[config.mk]
export PLATFORM = asap7
export DESIGN_NAME = rca_mp_sequencer
export DESIGN_NICKNAME = d
export VERILOG_FILES = /design/src/rtl/rca_seq_pkg.sv /design/src/rtl/RCA_M.sv /design/src/rtl/rca_mp_sequencer.sv
export SDC_FILE = /design/constraint.sdc
export NUM_CORES = 1
export LEC_CHECK = 0
export BUFFER_PORTS_ARGS = -buffer_cell BUFx2_ASAP7_75t_R
export CORE_MARGIN = 1.5
export CORE_UTILIZATION = 30
export CORNER = WC
export CTS_BUF_LIST = BUFx4_ASAP7_75t_R BUFx8_ASAP7_75t_R
export DETAILED_ROUTE_END_ITERATION = 10
export GPL_TIMING_DRIVEN = 0
export PLACE_DENSITY = 0.53
export REMOVE_ABC_BUFFERS = 1
export SKIP_LAST_GASP = 1
export SLEW_MARGIN = 0
export SYNTH_ARGS = -nofsm -noshare
export SYNTH_HDL_FRONTEND = slang
export SYNTH_SLANG_ARGS = --single-unit
[constraint.sdc]
# times in ps, capacitances in fF
create_clock -name clk_i -period 2990 [get_ports clk_i]
set_input_delay 448.5 -clock clk_i [delete_from_list [all_inputs] [get_ports clk_i]]
set_output_delay 448.5 -clock clk_i [all_outputs]
set_load 0.5 [all_outputs]
[src/rtl/rca_seq_pkg.sv]
// Shared types for the multi-precision RCA sequencer.
package rca_seq_pkg;

  typedef enum logic [1:0] {
    IDLE = 2'd0,
    RUN  = 2'd1,
    DONE = 2'd2
  } seq_state_t;

  // Word index width; a single-word operand still needs a 1-bit counter.
  function automatic int cnt_width(input int n);
    return (n > 1) ? $clog2(n) : 1;
  endfunction

endpackage

[src/rtl/RCA_M.sv]
// One-word ripple-carry adder: r_o = a_i + b_i + c_i, carry out on c_o.
// Purely combinational; the sequencer registers its carry between words.
module RCA_M #(
  parameter int WORD_WIDTH = 8
) (
  input  logic [WORD_WIDTH-1:0] a_i,
  input  logic [WORD_WIDTH-1:0] b_i,
  input  logic                  c_i,
  output logic [WORD_WIDTH-1:0] r_o,
  output logic                  c_o
);

  logic [WORD_WIDTH:0] cy;

  assign cy[0] = c_i;

  for (genvar i = 0; i < WORD_WIDTH; i++) begin : gen_fa
    assign r_o[i]    = a_i[i] ^ b_i[i] ^ cy[i];
    assign cy[i+1]   = (a_i[i] & b_i[i]) | (cy[i] & (a_i[i] ^ b_i[i]));
  end

  assign c_o = cy[WORD_WIDTH];

endmodule

[src/rtl/rca_mp_sequencer.sv]
// Multi-precision add/subtract: one WORD_WIDTH ripple adder reused LSW first,
// WORD_COUNT cycles per op, result held on a valid/ready response port.
module rca_mp_sequencer
  import rca_seq_pkg::*;
#(
  parameter  int WORD_WIDTH = 8,
  parameter  int WORD_COUNT = 4,
  localparam int OP_W       = WORD_WIDTH * WORD_COUNT,
  localparam int CNT_W      = cnt_width(WORD_COUNT)
) (
  input  logic            clk_i,
  input  logic            rst_ni,
  input  logic            req_valid_i,
  output logic            req_ready_o,
  input  logic            sub_i,
  input  logic            c_i,
  input  logic [OP_W-1:0] a_i,
  input  logic [OP_W-1:0] b_i,
  output logic            rsp_valid_o,
  input  logic            rsp_ready_i,
  output logic [OP_W-1:0] r_o,
  output logic            c_o,
  output logic            ovf_o,
  output logic            z_o
);

  localparam logic [CNT_W-1:0] LAST_IDX = CNT_W'(WORD_COUNT - 1);

  seq_state_t state_q, state_d;

  logic [CNT_W-1:0]      idx_q;
  logic                  carry_q;
  logic [OP_W-1:0]       a_q;
  logic [OP_W-1:0]       b_q;
  logic [OP_W-1:0]       acc_q;
  logic [OP_W-1:0]       res_d;
  logic [WORD_WIDTH-1:0] word_a;
  logic [WORD_WIDTH-1:0] word_b;
  logic [WORD_WIDTH-1:0] word_r;
  logic                  word_c;
  logic                  accept;
  logic                  last;

  assign req_ready_o = rst_ni && (state_q == IDLE);
  assign rsp_valid_o = (state_q == DONE);
  assign accept      = req_valid_i && req_ready_o;
  assign last        = (state_q == RUN) && (idx_q == LAST_IDX);

  assign word_a = a_q[int'(idx_q)*WORD_WIDTH +: WORD_WIDTH];
  assign word_b = b_q[int'(idx_q)*WORD_WIDTH +: WORD_WIDTH];

  RCA_M #(
    .WORD_WIDTH(WORD_WIDTH)
  ) u_rca (
    .a_i(word_a),
    .b_i(word_b),
    .c_i(carry_q),
    .r_o(word_r),
    .c_o(word_c)
  );

  // Full result as it will look once the current word is written back.
  always_comb begin
    res_d = acc_q;
    res_d[int'(idx_q)*WORD_WIDTH +: WORD_WIDTH] = word_r;
  end

  always_ff @(posedge clk_i or negedge rst_ni) begin
    if (!rst_ni) begin
      state_q <= IDLE;
    end else begin
      state_q <= state_d;
    end
  end

  always_comb begin
    state_d = state_q;
    case (state_q)
      IDLE:    if (accept) state_d = RUN;
      RUN:     if (last) state_d = DONE;
      DONE:    if (rsp_ready_i) state_d = IDLE;
      default: state_d = IDLE;
    endcase
  end

  // Subtraction is A + ~B + ~borrow, so B and the carry are inverted at accept.
  always_ff @(posedge clk_i or negedge rst_ni) begin
    if (!rst_ni) begin
      idx_q   <= '0;
      carry_q <= 1'b0;
      a_q     <= '0;
      b_q     <= '0;
      acc_q   <= '0;
      r_o     <= '0;
      c_o     <= 1'b0;
      ovf_o   <= 1'b0;
      z_o     <= 1'b0;
    end else begin
      if (accept) begin
        a_q     <= a_i;
        b_q     <= b_i ^ {OP_W{sub_i}};
        carry_q <= c_i ^ sub_i;
        idx_q   <= '0;
      end
      if (state_q == RUN) begin
        acc_q   <= res_d;
        carry_q <= word_c;
        if (!last) begin
          idx_q <= idx_q + 1'b1;
        end else begin
          r_o   <= res_d;
          c_o   <= word_c;
          ovf_o <= (a_q[OP_W-1] == b_q[OP_W-1]) &&
                   (word_r[WORD_WIDTH-1] != a_q[OP_W-1]);
          z_o   <= (res_d == '0);
        end
      end
    end
  end

endmodule
[asap7_excerpts/config.mk]
# From asap7/config.mk (excerpt)
# The design's config.mk overrides what is set with ?=.
export DONT_USE_CELLS          = *x1p*_ASAP7* *xp*_ASAP7*
export DONT_USE_CELLS          += SDF* ICG*
export IO_PLACER_H             ?= M4
export IO_PLACER_V             ?= M5
export MIN_ROUTING_LAYER       ?= M2
export MIN_CLK_ROUTING_LAYER   ?= M4
export MAX_ROUTING_LAYER       ?= M7
[asap7_excerpts/tech.lef]
# From asap7/lef/asap7_tech_1x_201209.lef (excerpt)
LAYER M2
  TYPE ROUTING ;
  DIRECTION HORIZONTAL ;
  WIDTH 0.018 ;
  PITCH 0.045 0.036 ;
END M2
LAYER M3
  TYPE ROUTING ;
  DIRECTION VERTICAL ;
  PITCH 0.036 ;
  WIDTH 0.018 ;
END M3
LAYER M4
  TYPE ROUTING ;
  DIRECTION HORIZONTAL ;
  PITCH 0.048 ;
  WIDTH 0.024 ;
END M4
LAYER M5
  TYPE ROUTING ;
  DIRECTION VERTICAL ;
  PITCH 0.048 ;
  WIDTH 0.024 ;
END M5
LAYER M6
  TYPE ROUTING ;
  DIRECTION HORIZONTAL ;
  PITCH 0.064 ;
  WIDTH 0.032 ;
END M6
LAYER M7
  TYPE ROUTING ;
  DIRECTION VERTICAL ;
  PITCH 0.064 ;
  WIDTH 0.032 ;
  TYPE ROUTING ;
  DIRECTION VERTICAL ;
END M7
# From asap7/lef/asap7sc7p5t_28_R_1x_220121a.lef (excerpt)
SITE asap7sc7p5t
  CLASS CORE ;
  SIZE 0.054 BY 0.270 ;
END asap7sc7p5t
[asap7_excerpts/setRC.tcl]
# From asap7/setRC.tcl (excerpt)
# kohm/um and fF/um, for estimates until the routed wires are extracted.
set_layer_rc -layer M2 -resistance 4.62311E-02 -capacitance 1.84542E-01
set_layer_rc -layer M3 -resistance 3.63251E-02 -capacitance 1.53955E-01
set_layer_rc -layer M4 -resistance 2.03083E-02 -capacitance 1.89434E-01
set_layer_rc -layer M5 -resistance 1.93005E-02 -capacitance 1.71593E-01
set_layer_rc -layer M6 -resistance 1.18619E-02 -capacitance 1.76146E-01
set_layer_rc -layer M7 -resistance 1.25311E-02 -capacitance 1.47030E-01
set_wire_rc -signal -resistance 3.23151E-02 -capacitance 1.73323E-01
set_wire_rc -clock -resistance 5.13971E-02 -capacitance 1.44549E-01
[asap7_excerpts/cells.lib]
/* Excerpt of the cell library that the flow read, with its values unchanged. Cells: for some kinds
   of gate, the type with the most total area after synthesis of the first run. It also covers part
   of the worst setup path after synthesis of the first run. Delay tables are given for some arcs of
   that path. The other tables are samples, cut to their first index points. All files have the
   units and conditions of the first. Everything else is left out. */
/* asap7/lib/NLDM/asap7sc7p5t_INVBUF_RVT_SS_nldm_220122.lib.gz */
library (asap7sc7p5t_INVBUF_RVT_SS_nldm_211120) {
  delay_model : table_lookup;
  capacitive_load_unit (1,ff);
  leakage_power_unit : "1pW";
  time_unit : "1ps";
  voltage_unit : "1V";
  nom_temperature : 100;
  nom_voltage : 0.63;
  operating_conditions (PVT_0P63V_100C) {
    process : 1;
    temperature : 100;
    voltage : 0.63;
  }
  lu_table_template (delay_template_7x7_x1) {
    variable_1 : input_net_transition;
    variable_2 : total_output_net_capacitance;
  }
  cell (INVx1_ASAP7_75t_R) {
    area : 0.04374;
    pin (Y) {
      direction : output;
      function : "!A";
      timing () {
        related_pin : "A";
        timing_sense : negative_unate;
        timing_type : combinational;
        cell_fall (delay_template_7x7_x1) {
          index_1 ("5, 10, 20, 40, 80, 160, 320");
          index_2 ("0.72, 1.44, 2.88, 5.76, 11.52, 23.04, 46.08");
          values ( \
            "8.10077, 11.6397, 18.61, 32.5206, 60.4052, 116.053, 227.272", \
            "10.0385, 13.475, 20.5114, 34.4091, 62.2385, 117.783, 229.035", \
            "13.3213, 17.2632, 24.2587, 38.2193, 66.037, 121.527, 232.688", \
            "17.9629, 23.5335, 31.9242, 45.8725, 73.6283, 129.002, 240.03", \
            "24.2246, 32.2549, 44.0278, 61.344, 89.3587, 144.255, 254.776", \
            "32.7812, 43.8698, 60.0924, 84.6722, 119.795, 176.055, 286.655", \
            "43.8774, 59.4999, 82.2933, 116.631, 166.354, 236.966, 349.355" \
          );
        }
      }
    }
    pin (A) {
      direction : input;
      capacitance : 0.578766;
      rise_capacitance : 0.578766;
      fall_capacitance : 0.578112;
    }
  }
}
/* asap7/lib/NLDM/asap7sc7p5t_OA_RVT_SS_nldm_211120.lib.gz */
library (asap7sc7p5t_OA_RVT_SS_nldm_211120) {
  cell (OA21x2_ASAP7_75t_R) {
    area : 0.10206;
    leakage_power () {
      value : 2495.68;
    }
    pin (Y) {
      direction : output;
      function : "(A1 * B) + (A2 * B)";
    }
    pin (A1) {
      direction : input;
      capacitance : 0.513005;
      rise_capacitance : 0.508331;
      fall_capacitance : 0.513005;
    }
    pin (A2) {
      direction : input;
      capacitance : 0.542924;
      rise_capacitance : 0.542924;
      fall_capacitance : 0.542145;
    }
    pin (B) {
      direction : input;
      capacitance : 0.531608;
      rise_capacitance : 0.531608;
      fall_capacitance : 0.525547;
    }
  }
}
/* asap7/lib/NLDM/asap7sc7p5t_SEQ_RVT_SS_nldm_220123.lib */
library (asap7sc7p5t_SEQ_RVT_SS_nldm_220123) {
  power_lut_template (passive_power_template_7x1) {
    variable_1 : input_transition_time;
  }
  cell (DFFASRHQNx1_ASAP7_75t_R) {
    area : 0.37908;
    leakage_power () {
      value : 4004.39;
    }
    pin (QN) {
      direction : output;
      function : "IQN";
    }
    pin (CLK) {
      direction : input;
      capacitance : 0.433982;
      rise_capacitance : 0.433982;
      fall_capacitance : 0.433396;
      internal_power () {
        when : "(!D * !RESETN * !SETN * !QN)";
        rise_power (passive_power_template_7x1) {
          index_1 ("5, 10");
          values ( \
            "0.212268, 0.210696" \
          );
        }
      }
    }
    pin (D) {
      direction : input;
      capacitance : 0.527811;
      rise_capacitance : 0.527811;
      fall_capacitance : 0.521693;
    }
    pin (RESETN) {
      direction : input;
      capacitance : 0.704025;
      rise_capacitance : 0.704025;
      fall_capacitance : 0.701066;
    }
    pin (SETN) {
      direction : input;
      capacitance : 1.02641;
      rise_capacitance : 1.02641;
      fall_capacitance : 1.0259;
    }
    ff (IQN,IQNN) {
      clear : "!SETN";
      clocked_on : "CLK";
      next_state : "!D";
      preset : "!RESETN";
    }
  }
}
/* asap7/lib/NLDM/asap7sc7p5t_SIMPLE_RVT_SS_nldm_211120.lib.gz */
library (asap7sc7p5t_SIMPLE_RVT_SS_nldm_211120) {
  lu_table_template (delay_template_7x7_x1) {
    variable_1 : input_net_transition;
    variable_2 : total_output_net_capacitance;
  }
  cell (AND5x1_ASAP7_75t_R) {
    area : 0.11664;
    pin (Y) {
      direction : output;
      function : "(A * B * C * D * E)";
      timing () {
        related_pin : "E";
        timing_sense : positive_unate;
        timing_type : combinational;
        cell_rise (delay_template_7x7_x1) {
          index_1 ("5, 10, 20, 40, 80, 160, 320");
          index_2 ("5.76, 11.52, 23.04, 46.08, 92.16, 184.32, 368.64");
          values ( \
            "91.6368, 129.437, 203.355, 350.643, 645.003, 1233.55, 2410.62", \
            "92.8957, 130.662, 204.585, 351.874, 646.231, 1234.78, 2411.87", \
            "94.8604, 132.645, 206.566, 353.867, 648.223, 1236.77, 2413.87", \
            "98.1136, 135.908, 209.819, 357.122, 651.484, 1240.07, 2417.12", \
            "103.575, 141.381, 215.307, 362.603, 656.965, 1245.71, 2422.61", \
            "111.814, 150.005, 224.008, 371.297, 665.722, 1254.22, 2431.3", \
            "123.798, 162.302, 236.694, 384.2, 678.532, 1267.09, 2444.22" \
          );
        }
      }
    }
    pin (A) {
      direction : input;
      capacitance : 0.481024;
      rise_capacitance : 0.479277;
      fall_capacitance : 0.481024;
    }
    pin (B) {
      direction : input;
      capacitance : 0.433086;
      rise_capacitance : 0.433086;
      fall_capacitance : 0.423627;
    }
    pin (C) {
      direction : input;
      capacitance : 0.431762;
      rise_capacitance : 0.431762;
      fall_capacitance : 0.420615;
    }
    pin (D) {
      direction : input;
      capacitance : 0.431474;
      rise_capacitance : 0.431474;
      fall_capacitance : 0.420947;
    }
    pin (E) {
      direction : input;
      capacitance : 0.469494;
      rise_capacitance : 0.469494;
      fall_capacitance : 0.456673;
    }
  }
  cell (NAND2x1_ASAP7_75t_R) {
    area : 0.08748;
    leakage_power () {
      value : 1019.9;
    }
    pin (Y) {
      direction : output;
      function : "(!A) + (!B)";
    }
    pin (A) {
      direction : input;
      capacitance : 0.924899;
      rise_capacitance : 0.924899;
      fall_capacitance : 0.89242;
    }
    pin (B) {
      direction : input;
      capacitance : 0.924444;
      rise_capacitance : 0.924352;
      fall_capacitance : 0.924444;
    }
  }
}
## After elaboration in Yosys (flattened, before gate mapping)

Index checks and enable logic that the tools add are counted.

| word-level totals | value |
|---|---|
| flip-flop bits (word level) | 136 |
| word-level logic and storage cells | 85 |

| operators by class | value |
|---|---|
| add/subtract/negate cells | 2 |
| equal/unequal tests | 8 |
| shift operators | 4 |
| multiplexer cells | 10 |
| bitwise operators | 42 |
| reductions and logical operators | 9 |

Operators with widths:

| kind | number |
|---|---|
| $shiftx 32x6->8 | 2 |
| $neg 5->33 | 1 |
| $shift 8x33->32 const A | 1 |
| $shiftx 8x33->32 | 1 |
| $bwmux 32 | 1 |
| $logic_not 32->1 | 1 |
| $xor 32x32->32 | 1 |
| $xor 1x1->1 | 17 |
| $and 1x1->1 | 16 |
| $mux 2 | 6 |
| $or 1x1->1 | 8 |
| $pmux 2 s3 | 1 |
| $eq 2x2->1 const B | 2 |
| $logic_and 1x1->1 | 4 |
| $ne 2x2->1 const B | 2 |
| $reduce_and 3->1 | 1 |
| $add 2x1->2 const B | 1 |
| $eq 2x1->1 const B | 1 |
| $logic_not 2->1 | 1 |
| $mux 1 | 2 |
| $ne 2x1->1 const B | 1 |
| $reduce_and 2->1 | 1 |
| $reduce_bool 2->1 | 1 |
| $eq 1x1->1 | 1 |
| $ne 1x1->1 | 1 |

## Longest topological paths before layout

Gate-level depths: netlist of the first run.

| depth | value |
|---|---|
| word-level depth | 20 |
| depth in mapped cells | 26 |
| depth with buffers taken out | 22 |

## Hierarchy

Synthesis of the first run repeated with hierarchy kept, for this count alone.

| unflattened totals | value |
|---|---|
| cell total of the unflattened synthesis | 713 |
| area total of the unflattened synthesis | 102.716 µm² |

Modules (own cells, without submodules):

| module | instances | cells each | area each (µm²) | seq. area each (µm²) |
|---|---|---|---|---|
| rca_mp_sequencer | 1 | 689 | 99.917 | 49.659 |
| RCA_M | 1 | 24 | 2.799 | 0.000 |

## Least setup slack after synthesis of the first run

Ideal clock, no wire load.

| timing path | value |
|---|---|
| path kind | register -> register |
| from | register idx_q[1] |
| to | register z_o |
| library setup time | 33.0 ps |
| arrival | 1167.2 ps |
| required time | 2957.0 ps |
| slack | 1789.8 ps |
| cell stages (with the launch flop) | 27 |
| cell sequence | DFFASRHQNx1 BUFx3 BUFx3 BUFx2 NOR2x1 AO21x1 AO21x1 FAx1 INVx1 FAx1 INVx1 FAx1 INVx1 FAx1 INVx1 FAx1 INVx1 FAx1 INVx1 FAx1 INVx1 FAx1 AND4x1 OA222x2 AND5x1 AO32x1 BUFx3 |

| on the way | value |
|---|---|
| word-level cells in the longest chain between the ends | 20 |

Ends and longest elaborated chain:

| element | line | source |
|---|---|---|
| start, declared | rca_mp_sequencer.sv:31 | `logic [CNT_W-1:0] idx_q;` |
| start signal, assigned | rca_mp_sequencer.sv:109 | `idx_q <= idx_q + 1'b1;` |
| $shiftx 32x6->8, on equally long branches | rca_mp_sequencer.sv:49, rca_mp_sequencer.sv:50 |  |
| $xor 1x1->1 | RCA_M.sv:18, RCA_M.sv:19 |  |
| $and 1x1->1 | RCA_M.sv:19 | `assign cy[i+1] = (a_i[i] & b_i[i]) \| (cy[i] & (a_i[i] ^ b_i[i]));` |
| $or 1x1->1 | RCA_M.sv:19 |  |
| $and 1x1->1 | RCA_M.sv:19 |  |
| $or 1x1->1 | RCA_M.sv:19 |  |
| $and 1x1->1 | RCA_M.sv:19 |  |
| $or 1x1->1 | RCA_M.sv:19 |  |
| [... 4 more ...] | n/a |  |
| $and 1x1->1 | RCA_M.sv:19 |  |
| $or 1x1->1 | RCA_M.sv:19 |  |
| $and 1x1->1 | RCA_M.sv:19 |  |
| $or 1x1->1 | RCA_M.sv:19 |  |
| $xor 1x1->1 | RCA_M.sv:18 | `assign r_o[i] = a_i[i] ^ b_i[i] ^ cy[i];` |
| $shiftx 8x33->32 | rca_mp_sequencer.sv:65 | `res_d[int'(idx_q)*WORD_WIDTH +: WORD_WIDTH] = word_r;` |
| $bwmux 32 | rca_mp_sequencer.sv:65 |  |
| $logic_not 32->1 | rca_mp_sequencer.sv:115 | `z_o <= (res_d == '0);` |
| end signal, assigned | rca_mp_sequencer.sv:115 |  |
| end, declared | rca_mp_sequencer.sv:24 | `output logic z_o` |

Parallel ways exist; a longest one is shown, timed or not.
A chain may end at the register's enable or synchronous reset.

## Worst setup path in the final report of the first run

Ends and elaborated chain as after synthesis.

## Use of the excerpt's cells after synthesis of the first run

Instances and area:

| cell | number | area of all instances (µm²) |
|---|---|---|
| DFFASRHQNx1 | 135 | 51.176 |
| NAND2x1 | 82 | 7.173 |
| OA21x2 | 65 | 6.634 |
| INVx1 | 72 | 3.149 |
| AND5x1 | 3 | 0.350 |
| types not in the excerpt (24) | 348 | 35.823 |
| total | 705 | 104.305 |

## Cell delays on the worst setup path before layout of the first run

Ideal clock, no wire load.

| start of the path | value |
|---|---|
| path kind | register -> register |
| clock arrival at the launching flip-flop | 0.0 ps |

Arc by arc:

| cell | timing arc | edges | input transition (ps) | load (fF) | arc delay (ps) | output arrival (ps) |
|---|---|---|---|---|---|---|
| DFFASRHQNx1 | CLK to QN | rise to rise | 0.0 | 5.54 | 115.8 | 115.8 |
| BUFx3 | A to Y | rise to rise | 97.8 | 5.55 | 57.0 | 172.7 |
| BUFx3 | A to Y | rise to rise | 34.7 | 7.99 | 47.4 | 220.2 |
| BUFx2 | A to Y | rise to rise | 44.0 | 7.43 | 58.1 | 278.3 |
| NOR2x1 | B to Y | rise to fall | 58.2 | 0.53 | 22.3 | 300.6 |
| AO21x1 | B to Y | fall to fall | 21.9 | 0.53 | 34.1 | 334.7 |
| AO21x1 | A2 to Y | fall to fall | 13.7 | 1.40 | 35.2 | 369.8 |
| FAx1 | CI to CON | fall to rise | 22.0 | 0.58 | 30.7 | 400.6 |
| INVx1 | A to Y | rise to fall | 52.2 | 1.40 | 25.8 | 426.4 |
| FAx1 | CI to CON | fall to rise | 26.8 | 0.58 | 32.3 | 458.7 |
| INVx1 | A to Y | rise to fall | 52.5 | 1.40 | 25.9 | 484.5 |
| FAx1 | CI to CON | fall to rise | 26.9 | 0.58 | 32.3 | 516.8 |
| [... 3 more ...] | n/a | n/a | n/a | n/a | n/a | n/a |
| FAx1 | B to CON | fall to rise | 30.8 | 0.58 | 36.6 | 640.5 |
| INVx1 | A to Y | rise to fall | 52.5 | 1.68 | 27.8 | 668.3 |
| FAx1 | A to CON | fall to rise | 29.4 | 0.58 | 34.4 | 702.7 |
| INVx1 | A to Y | rise to fall | 52.5 | 1.68 | 27.8 | 730.5 |
| FAx1 | A to CON | fall to rise | 29.4 | 0.58 | 34.4 | 764.9 |
| INVx1 | A to Y | rise to fall | 52.5 | 1.68 | 27.8 | 792.7 |
| FAx1 | A to SN | fall to rise | 29.4 | 3.61 | 138.0 | 930.7 |
| AND4x1 | C to Y | rise to rise | 176.4 | 0.51 | 66.8 | 997.5 |
| OA222x2 | C1 to Y | rise to rise | 23.6 | 0.47 | 48.5 | 1046.0 |
| AND5x1 | E to Y | rise to rise | 18.1 | 0.46 | 59.8 | 1105.7 |
| AO32x1 | A1 to Y | rise to rise | 22.0 | 0.59 | 36.4 | 1142.1 |
| BUFx3 | A to Y | rise to rise | 20.9 | 0.53 | 25.1 | 1167.2 |

| end of the path | value |
|---|---|
| arrival | 1167.2 ps |
| required time | 2957.0 ps |
| slack | 1789.8 ps |

==> impl_metrics.py, run 1 <==
metrics = {
    "route": {
        "routed_wirelength_mm": 2.28,
        "detail-route-antenna-nets": 0,
        "drt_iter0_markers": 128,
        "dr.pass1.iters": 4,
        "vias_per_cell": 6.28,
        "drc": 0,
        "vias": 6911,
        "wl_per_cell_um": 2.07,
    },
    "sta": {
        "finalHoldViolations": 0,
        "min_period_ps": 1346,
        "max_freq_ghz": 0.743,
        "max_slew.worst_pin.slew_ps": 293,
        "worst_slack_ps": 1644,
        "finalSetupViolations": 0,
        "slew_headroom": 0.0839,
        "finalSetupTns_ps": 0,
        "clock_skew_ps": 9.05,
        "timing.final.crit_share": 0.450,
        "slew_viol_final": 0,
        "timing.hold.ws_ps": 82.6,
        "rsz0062_at_grt": "false",
    },
    "clocking": {
        "worstSkewPairLatency_ps": 117,
        "clock-sinks": 135,
        "ctsHtreeMaxLevel": 4,
        "cts.clk_slew.worst_paths_ps": 26,
        "cts_hold_buf": 0,
        "cts_resized": 0,
        "cts-root-buf": "BUFx4",
        "cts_tree": "done",
        "cts_setup_buffers": 0,
        "cts_max_path_buffers": 2,
        "numCtsBuffers": 17,
    },
    "logic_synthesis": {
        "yosys-top-cells-area": "DFFASRHQNx1 49%, NAND2x1 6.9%, OA21x2 6.4%, AO21x1 5.3%, AOI21x1 4.1%",
        "synthTopCellsByCount": "135 x DFFASRHQNx1, 82 x NAND2x1, 72 x INVx1",
        "synth.most_common_cell": "DFFASRHQNx1",
        "netlist_instances": 705,
        "synth-compound-area-share": 0.198,
        "yosys.area_share.simple": 0.176,
        "synth_seq_cells": 135,
        "synthXorXnorAreaFrac": 0.0507,
        "yosysUniqueCellTypes": 29,
        "syn_area_um2": 104,
        "synth_top_area_share": 0.491,
        "yosysSeqAreaShare": 0.491,
        "synth_comb_area_leader": "compound AO/OA/AOI/OAI gates",
        "post-synth-top-area-cell": "DFFASRHQNx1",
        "synth_fa_ha_area_frac": 0.0157,
        "synth_warnings": 1,
        "synthArstFlopShare": 1.00,
        "avgSynthCellArea_um2": 0.148,
        "ys.flop_type": "DFFASRHQNx1",
    },
    "setup_path": {
        "critical_path.top_delay_family": "adder cells",
        "endpoint_kind": "flop",
        "slowest_stage": "FAx1",
        "worstPathMaxFanout": 20,
        "max_stage_delay_ps": 193,
        "cp_common_cell": "FAx1",
        "worst-endpoint-required_ps": 3072,
        "worst-path-buf-inv": 11,
        "criticalPathCategory": "flop to flop",
        "cp.arrival_ps": 1428,
        "start_kind": "flop",
    },
    "floorplanning": {
        "start_util": 0.305,
        "die_area_um2": 469,
        "coreArea_um2": 342,
        "fp-row-count": 68,
        "die_h_um": 21.6,
        "die_w_um": 21.6,
        "num_io_pins": 107,
    },
    "final_layout": {
        "final_nets": 1030,
        "drive_gt1_frac": 0.341,
        "diodes": 0,
        "fin_util": 0.376,
        "design_area_um2": 129,
        "fillCellCount": 1699,
        "area_growth_pct": 23.3,
    },
    "global_routing": {
        "grt_pass1_wl_mm": 3.49,
        "grt_pass1_vias": 6286,
        "grt_use_total": 0.0606,
        "overflow": 0,
        "grt_start_max_net_pins": 54,
    },
    "placement": {
        "io_buffers": 106,
        "placed_area_um2": 124,
        "place_worst_setup_slack_ps": 1630,
        "dpl.hpwl_mm": 1.69,
        "gp_congestion": 0.541,
    },
    "power": {
        "vdd_drop_max_v": 0.000495,
        "pwr-share-comb": 0.554,
        "power_frac_clock": 0.127,
        "switching_power_uw": 113,
        "p_per_area_nw_per_um2": 2190,
        "p_int_uw": 167,
        "leakage_nw": 1210,
        "sw_frac_of_total": 0.402,
        "power_frac_seq": 0.319,
    },
    "outcome": {
        "status": "finished, final reports clean",
    },
    "run": {
        "maxCapViolCount": 0,
    },
    "min_path": {
        "hold_path.class": "flop to flop",
    },
}
-- layer usage --
layer | vias up | track usage | wire [um] | share of wire
M7 | - | 0 | 0 | 0
M6 | 0 | 0 | 0 | 0
M5 | 0 | 0.0188 | 83 | 0.036
M4 | 68 | 0.0240 | 167 | 0.073
M3 | 289 | 0.117 | 1090 | 0.48
M2 | 3898 | 0.138 | 940 | 0.41
M1 | 2656 | - | - | -
-- registers in the layout (all words and copies together) (netlist names) --
register,flops
z_o,1
ovf_o,1
c_o,1
acc_q,31
carry_q,1
b_q,32
r_o,32
a_q,32
idx_q,2
state_q,2
-- stage by stage --
step / std cells / total power, mW
after global placement: 1031 / 0.235
after floorplan: 789 / 0.201
after global routing: 1101 / 0.294
after CTS: 1099 / 0.281
final: 1101 / 0.281
after detailed placement: 1067 / 0.245
-- cell families after synthesis --
group / after synthesis
AOI/OAI and AO/OA: 200
xor gates and xnor gates: 33
adders and majority gates: 8
buffers and inverters: 123
DFF: 135
other: 1
and+or+nand+nor: 205
-- power by group through the flow --
stage	logic, mW	registers, mW	clock network [mW]
after floorplan	0.109	0.0922	0
after global placement	0.139	0.0957	0
after detailed placement	0.155	0.0909	0
after CTS	0.155	0.0899	0.0363
after global routing	0.165	0.0913	0.0378
final	0.156	0.0897	0.0357
-- final cells by class --
| type | count | area [um^2] | share of cell area |
|---|---|---|---|
| Sequential cell | 135 | 51.2 | 0.398 |
| Timing Repair Buffer | 144 | 13.8 | 0.107 |
| Clock inverter | 13 | 1.40 | 0.0109 |
| Tie cell | 135 | 5.90 | 0.0459 |
| Clock buffer | 19 | 3.18 | 0.0247 |
| Inverter | 73 | 3.22 | 0.0251 |
| Multi-Input combinational cell | 446 | 46.0 | 0.358 |
| Tap cell | 136 | 3.97 | 0.0308 |
-- cells in the final DEF, fill, tap and decap left out, types with 5 or more instances in the layout --
cell,instances
AOI21x1,37
DFFASRHQNx1,135
AND4x1,8
BUFx2,111
AND2x2,19
TIEHIx1,135
NOR2x1,32
OA211x2,20
OA21x2,65
XNOR2x2,17
INVx4,6
NAND2x1,82
OR2x2,9
OAI21x1,8
FAx1,8
AO21x1,63
AND3x1,45
OR3x1,5
XOR2x2,16
BUFx6f,24
INVx1,71
BUFx8,17
-- final timing paths --
kind,from,to,slack (ps),cells past startpoint
max,idx_q[1]$_DFF_PN0_,z_o$_DFFE_PN0P_,1644,25
max in group asynchronous,rst_ni,b_q[2]$_DFFE_PN0P_,2525,2
max reg2reg,idx_q[1]$_DFF_PN0_,z_o$_DFFE_PN0P_,1644,25
min in group asynchronous,rst_ni,r_o[22]$_DFFE_PN0P_,325,1
min reg2reg,acc_q[26]$_DFFE_PN0P_,acc_q[26]$_DFFE_PN0P_,83,1
min,acc_q[26]$_DFFE_PN0P_,acc_q[26]$_DFFE_PN0P_,83,1
Power figures use the tool's default switching activity.
==> run 2: changes to the inputs <==
clock period = 1392 ps   (was 2990 ps; I/O delays follow)
==> run 2 against run 1 <==
Net effect: flip-flop and latch count unchanged; largest cell class unchanged; combinational power increased by 120%; count of clock-buffer cells in the layout unchanged; die area unchanged; final area about the same; core utilization about the same; largest power group unchanged; clock skew about the same.
==> impl_metrics.py, run 2 (synthesis gave the netlist of run 1 again) <==
metrics = {
    "route": {
        "drc": 0,
        "drt_iter0_markers": 128,
        "vias_per_cell": 6.26,
        "detail-route-antenna-nets": 0,
        "dr.pass1.iters": 4,
        "routed_wirelength_mm": 2.28,
        "wl_per_cell_um": 2.07,
        "vias": 6895,
    },
    "floorplanning": {
        "die_w_um": 21.6,
        "start_util": 0.305,
        "coreArea_um2": 342,
        "die_area_um2": 469,
        "die_h_um": 21.6,
        "num_io_pins": 107,
        "fp-row-count": 68,
    },
    "sta": {
        "clock_skew_ps": 9.09,
        "worst_slack_ps": 93.8,
        "min_period_ps": 1298,
        "finalSetupViolations": 0,
        "timing.final.crit_share": 0.933,
        "finalSetupTns_ps": 0,
        "max_slew.worst_pin.slew_ps": 288,
        "finalHoldViolations": 0,
        "max_freq_ghz": 0.770,
        "slew_viol_final": 0,
        "rsz0062_at_grt": "false",
        "slew_headroom": 0.0985,
    },
    "global_routing": {
        "grt_start_max_net_pins": 54,
        "grt_pass1_wl_mm": 3.49,
        "grt_use_total": 0.0606,
        "overflow": 0,
        "grt_pass1_vias": 6286,
    },
    "power": {
        "leakage_nw": 1210,
        "vdd_drop_max_v": 0.00105,
        "p_per_area_nw_per_um2": 4700,
    },
    "outcome": {
        "status": "finished, final reports clean",
    },
    "clocking": {
        "cts_tree": "done",
        "numCtsBuffers": 17,
        "worstSkewPairLatency_ps": 117,
        "cts_resized": 0,
        "cts_max_path_buffers": 2,
        "clock-sinks": 135,
        "cts_setup_buffers": 0,
        "ctsHtreeMaxLevel": 4,
        "cts.clk_slew.worst_paths_ps": 26,
        "cts_hold_buf": 0,
        "cts-root-buf": "BUFx4",
    },
    "placement": {
        "placedCellCount": 1067,
        "gp_congestion": 0.541,
        "io_buffers": 106,
        "place_worst_setup_slack_ps": 32.1,
        "dpl.hpwl_mm": 1.69,
    },
    "setup_path": {
        "worstPathMaxFanout": 20,
        "endpoint_kind": "flop",
        "max_stage_delay_ps": 202,
        "start_kind": "flop",
        "critical_path.top_delay_family": "adder cells",
        "cp_common_cell": "FAx1",
        "cp.arrival_ps": 1380,
        "slowest_stage": "FAx1",
        "criticalPathCategory": "flop to flop",
        "worst-path-buf-inv": 10,
        "worst-endpoint-required_ps": 1474,
        "path_cells": "BUFx6f, BUFx6f, BUFx6f, INVx2, OAI21x1, AO21x1, FAx1, INVx1, FAx1, INVx1, FAx1, INVx1, FAx1, INVx1, FAx1, INVx1, FAx1, INVx1, FAx1, AND2x2, AO32x1, AO21x1, AND5x1, AO32x1",
    },
    "final_layout": {
        "final_cell_mix": "135 x DFFASRHQNx1, 135 x TIEHIx1, 111 x BUFx2, 82 x NAND2x1, 71 x INVx1",
        "area_growth_pct": 23.4,
        "final_nets": 1031,
        "largest_registers": "a_q x32, b_q x32, r_o x32",
        "finalNonFillerCells": 1102,
        "fin_util": 0.376,
        "diodes": 0,
        "drive_gt1_frac": 0.342,
    },
    "min_path": {
        "hold_path.class": "flop to flop",
    },
    "run": {
        "maxCapViolCount": 0,
    },
}
run 2: changes by cell type in the layout (fill, tap and decap cells not counted), sizes merged:
cell  before  now
BUF      163  164
run 2: final cells by class:
class / instances / area, um^2
fill: 1700 / 213
sequential: 135 / 51.2
multi-input combinational: 446 / 46.0
timing repair buffer: 145 / 13.9
tie: 135 / 5.90
tap: 136 / 3.97
inverter: 73 / 3.22
clock buffer: 19 / 3.18
clock inverter: 13 / 1.40
run 2: stage by stage:
step           hold WS, ps  total power [mW]  area, um^2
3_5_place_dp          83.9             0.526         124
4_1_cts               83.7             0.602         128
2_1_floorplan         78.7             0.432         106
5_1_grt               80.2             0.634         129
6_report              82.6             0.605         129
3_3_place_gp          82.6             0.503         118
run 2: per-layer routing:
layer  track usage  vias to the layer above  wire (um)  part of all wire
M7               0                        -          0                 0
M6               0                        0          0                 0
M5          0.0188                        0         83             0.036
M4          0.0240                       64        173             0.076
M3           0.117                      285       1080              0.48
M2           0.138                     3888        939              0.41
M1               -                     2658          -                 -
run 2: where the power goes:
group / internal [mW] / switching (mW)
combinational: 0.163 / 0.173
sequential: 0.160 / 0.0318
clock: 0.0383 / 0.0383
run 2: worst paths after layout:
kind,startpoint,cells past startpoint,end,slack (ps)
max reg2reg,idx_q[1]$_DFF_PN0_,24,z_o$_DFFE_PN0P_,94
min reg2reg,acc_q[26]$_DFFE_PN0P_,1,acc_q[26]$_DFFE_PN0P_,83
min in group asynchronous,rst_ni,1,r_o[22]$_DFFE_PN0P_,85
min,acc_q[26]$_DFFE_PN0P_,1,acc_q[26]$_DFFE_PN0P_,83
max,idx_q[1]$_DFF_PN0_,24,z_o$_DFFE_PN0P_,94
max in group asynchronous,rst_ni,2,b_q[2]$_DFFE_PN0P_,1169
==> run 3: changes to the inputs <==
RECOVER_POWER = 100   (was unset)
==> run 3 against run 2 <==
Net effect: the run now ends with slew limit unresolved; global-route usage unchanged; worst setup slack better by 8.9 ps; via count up 0.70%; flip-flop and latch count unchanged; worst hold slack about the same; largest power group unchanged.
==> impl_metrics.py, run 3 (synthesis gave the netlist of run 1 again) <==
metrics = {
    "min_path": {
        "hold_path.class": "flop to flop",
        "hp-start": "acc_q[26]$_DFFE_PN0P_",
    },
    "global_routing": {
        "overflow": 0,
        "grt_use_total": 0.0606,
        "grt_start_max_net_pins": 54,
        "grt_pass1_wl_mm": 3.49,
        "grt_pass1_vias": 6286,
    },
    "final_layout": {
        "drive_gt1_frac": 0.341,
        "fillCellCount": 1723,
        "largest_registers": "a_q x32, b_q x32, r_o x32",
        "diodes": 0,
        "fin_util": 0.369,
        "design_area_um2": 126,
        "final_cell_mix": "135 x DFFASRHQNx1, 135 x TIEHIx1, 134 x BUFx2, 82 x NAND2x1, 71 x INVx1",
        "area_growth_pct": 21.0,
        "final_nets": 1031,
    },
    "setup_path": {
        "slowest_stage": "FAx1",
        "endpoint_kind": "flop",
        "cp-startpoint": "idx_q[1]$_DFF_PN0_",
        "criticalPathCategory": "flop to flop",
        "cp.arrival_ps": 1372,
        "start_kind": "flop",
        "worst-endpoint-required_ps": 1475,
        "worstPathMaxFanout": 20,
        "max_stage_delay_ps": 200,
        "path_cells": "BUFx6f, BUFx6f, BUFx6f, INVx2, OAI21x1, AO21x1, FAx1, INVx1, FAx1, INVx1, FAx1, INVx1, FAx1, INVx1, FAx1, INVx1, FAx1, INVx1, FAx1, AND2x2, AO32x1, AO21x1, AND5x1, AO32x1",
        "rr_startpoint": "idx_q[1]$_DFF_PN0_",
        "cp_common_cell": "FAx1",
    },
    "power": {
        "leakage_nw": 1120,
        "vdd_drop_max_v": 0.00102,
        "p_per_area_nw_per_um2": 4720,
    },
    "clocking": {
        "numCtsBuffers": 17,
        "ctsHtreeMaxLevel": 4,
        "worstSkewPairLatency_ps": 118,
        "cts.clk_slew.worst_paths_ps": 25,
        "cts_tree": "done",
        "clock-sinks": 135,
        "cts-root-buf": "BUFx4",
        "cts_max_path_buffers": 2,
        "cts_resized": 0,
    },
    "placement": {
        "placed_area_um2": 124,
        "dpl.hpwl_mm": 1.69,
        "gp_congestion": 0.541,
        "io_buffers": 106,
    },
    "floorplanning": {
        "die_h_um": 21.6,
        "die_w_um": 21.6,
        "fp-row-count": 68,
        "coreArea_um2": 342,
        "start_util": 0.305,
        "num_io_pins": 107,
        "die_area_um2": 469,
    },
    "run": {
        "maxCapViolCount": 0,
    },
    "sta": {
        "max_freq_ghz": 0.776,
        "min_period_ps": 1289,
        "finalHoldViolations": 0,
        "timing.final.crit_share": 0.926,
        "clock_skew_ps": 9.99,
        "slew_headroom": -0.179,
        "max_slew.worst_pin.slew_ps": 377,
        "slew_viol_final": 107,
        "rsz0062_at_grt": "false",
        "finalSetupViolations": 0,
    },
    "route": {
        "drc": 0,
        "dr.pass1.iters": 4,
        "routed_wirelength_mm": 2.29,
        "vias_per_cell": 6.30,
        "vias": 6943,
        "detail-route-antenna-nets": 0,
        "wl_per_cell_um": 2.07,
        "drt_iter0_markers": 133,
    },
    "outcome": {
        "status": "complete, but fails checks",
        "violations": "slew limit",
    },
}
==> run 3: changes by cell type in the layout (fill, tap and decap cells not counted), moves of 2 or more <==
cell / delta
BUFx2: +23
BUFx6f: -14
BUFx3: -3
BUFx12: -2
BUFx24: -2
==> run 3: report_power, final <==
| group | internal, mW | switching, mW |
|---|---|---|
| Combinational | 0.155 | 0.171 |
| Clock | 0.0383 | 0.0382 |
| Sequential | 0.160 | 0.0317 |
==> run 3: area by class of cell <==
type	instances	area, um^2	share of cell area
Inverter	73	3.22	0.0255
Multi-Input combinational cell	446	45.9	0.364
Sequential cell	135	51.2	0.406
Clock inverter	13	1.40	0.0111
Tie cell	135	5.90	0.0468
Tap cell	136	3.97	0.0314
Clock buffer	19	3.18	0.0252
Timing Repair Buffer	145	11.4	0.0906
==> run 3: worst paths after layout <==
kind | end | cells past startpoint | slack, ps
setup / recovery | z_o$_DFFE_PN0P_ | 24 | 103
hold / removal | acc_q[26]$_DFFE_PN0P_ | 1 | 83
setup reg to reg | z_o$_DFFE_PN0P_ | 24 | 103
hold reg to reg | acc_q[26]$_DFFE_PN0P_ | 1 | 83
max in group asynchronous | b_q[2]$_DFFE_PN0P_ | 2 | 976
min in group asynchronous | r_o[22]$_DFFE_PN0P_ | 1 | 128
==> run 3: critical path: cells and delay by family, from the launching register on <==
kind            cells  cell delay [ps]
compound gates      5              182
flops               1              141
simple gates        2              129
fa+ha+maj           7              422
buf+inv            10              372
==> run 3: per-stage QoR <==
stage	total power, mW	hold slack [ps]	worst slack [ps]	std cells	TNS, ps
after detailed placement	0.526	83.9	32.1	1067	0
final	0.596	82.6	103	1102	0
after CTS	0.602	83.7	25.3	1099	0
after floorplan	0.432	78.7	-54.7	789	-55.4
after global placement	0.503	82.6	-416	1031	-5675
after global routing	0.625	86.0	16.0	1102	0
==> run 3: timing repair <==
action	in CTS	in global routing
setup buffers	0	1
hold buffers	0	0
setup endpoints to repair	0	2
==> run 3: per-layer routing <==
| metal | vias to the layer above | wire, um | share of wire | GRT usage |
|---|---|---|---|---|
| M1 | 2658 | - | - | - |
| M2 | 3897 | 934 | 0.41 | 0.138 |
| M3 | 315 | 1090 | 0.47 | 0.117 |
| M4 | 73 | 177 | 0.077 | 0.0240 |
| M5 | 0 | 88 | 0.039 | 0.0188 |
| M6 | 0 | 0 | 0 | 0 |
| M7 | - | 0 | 0 | 0 |
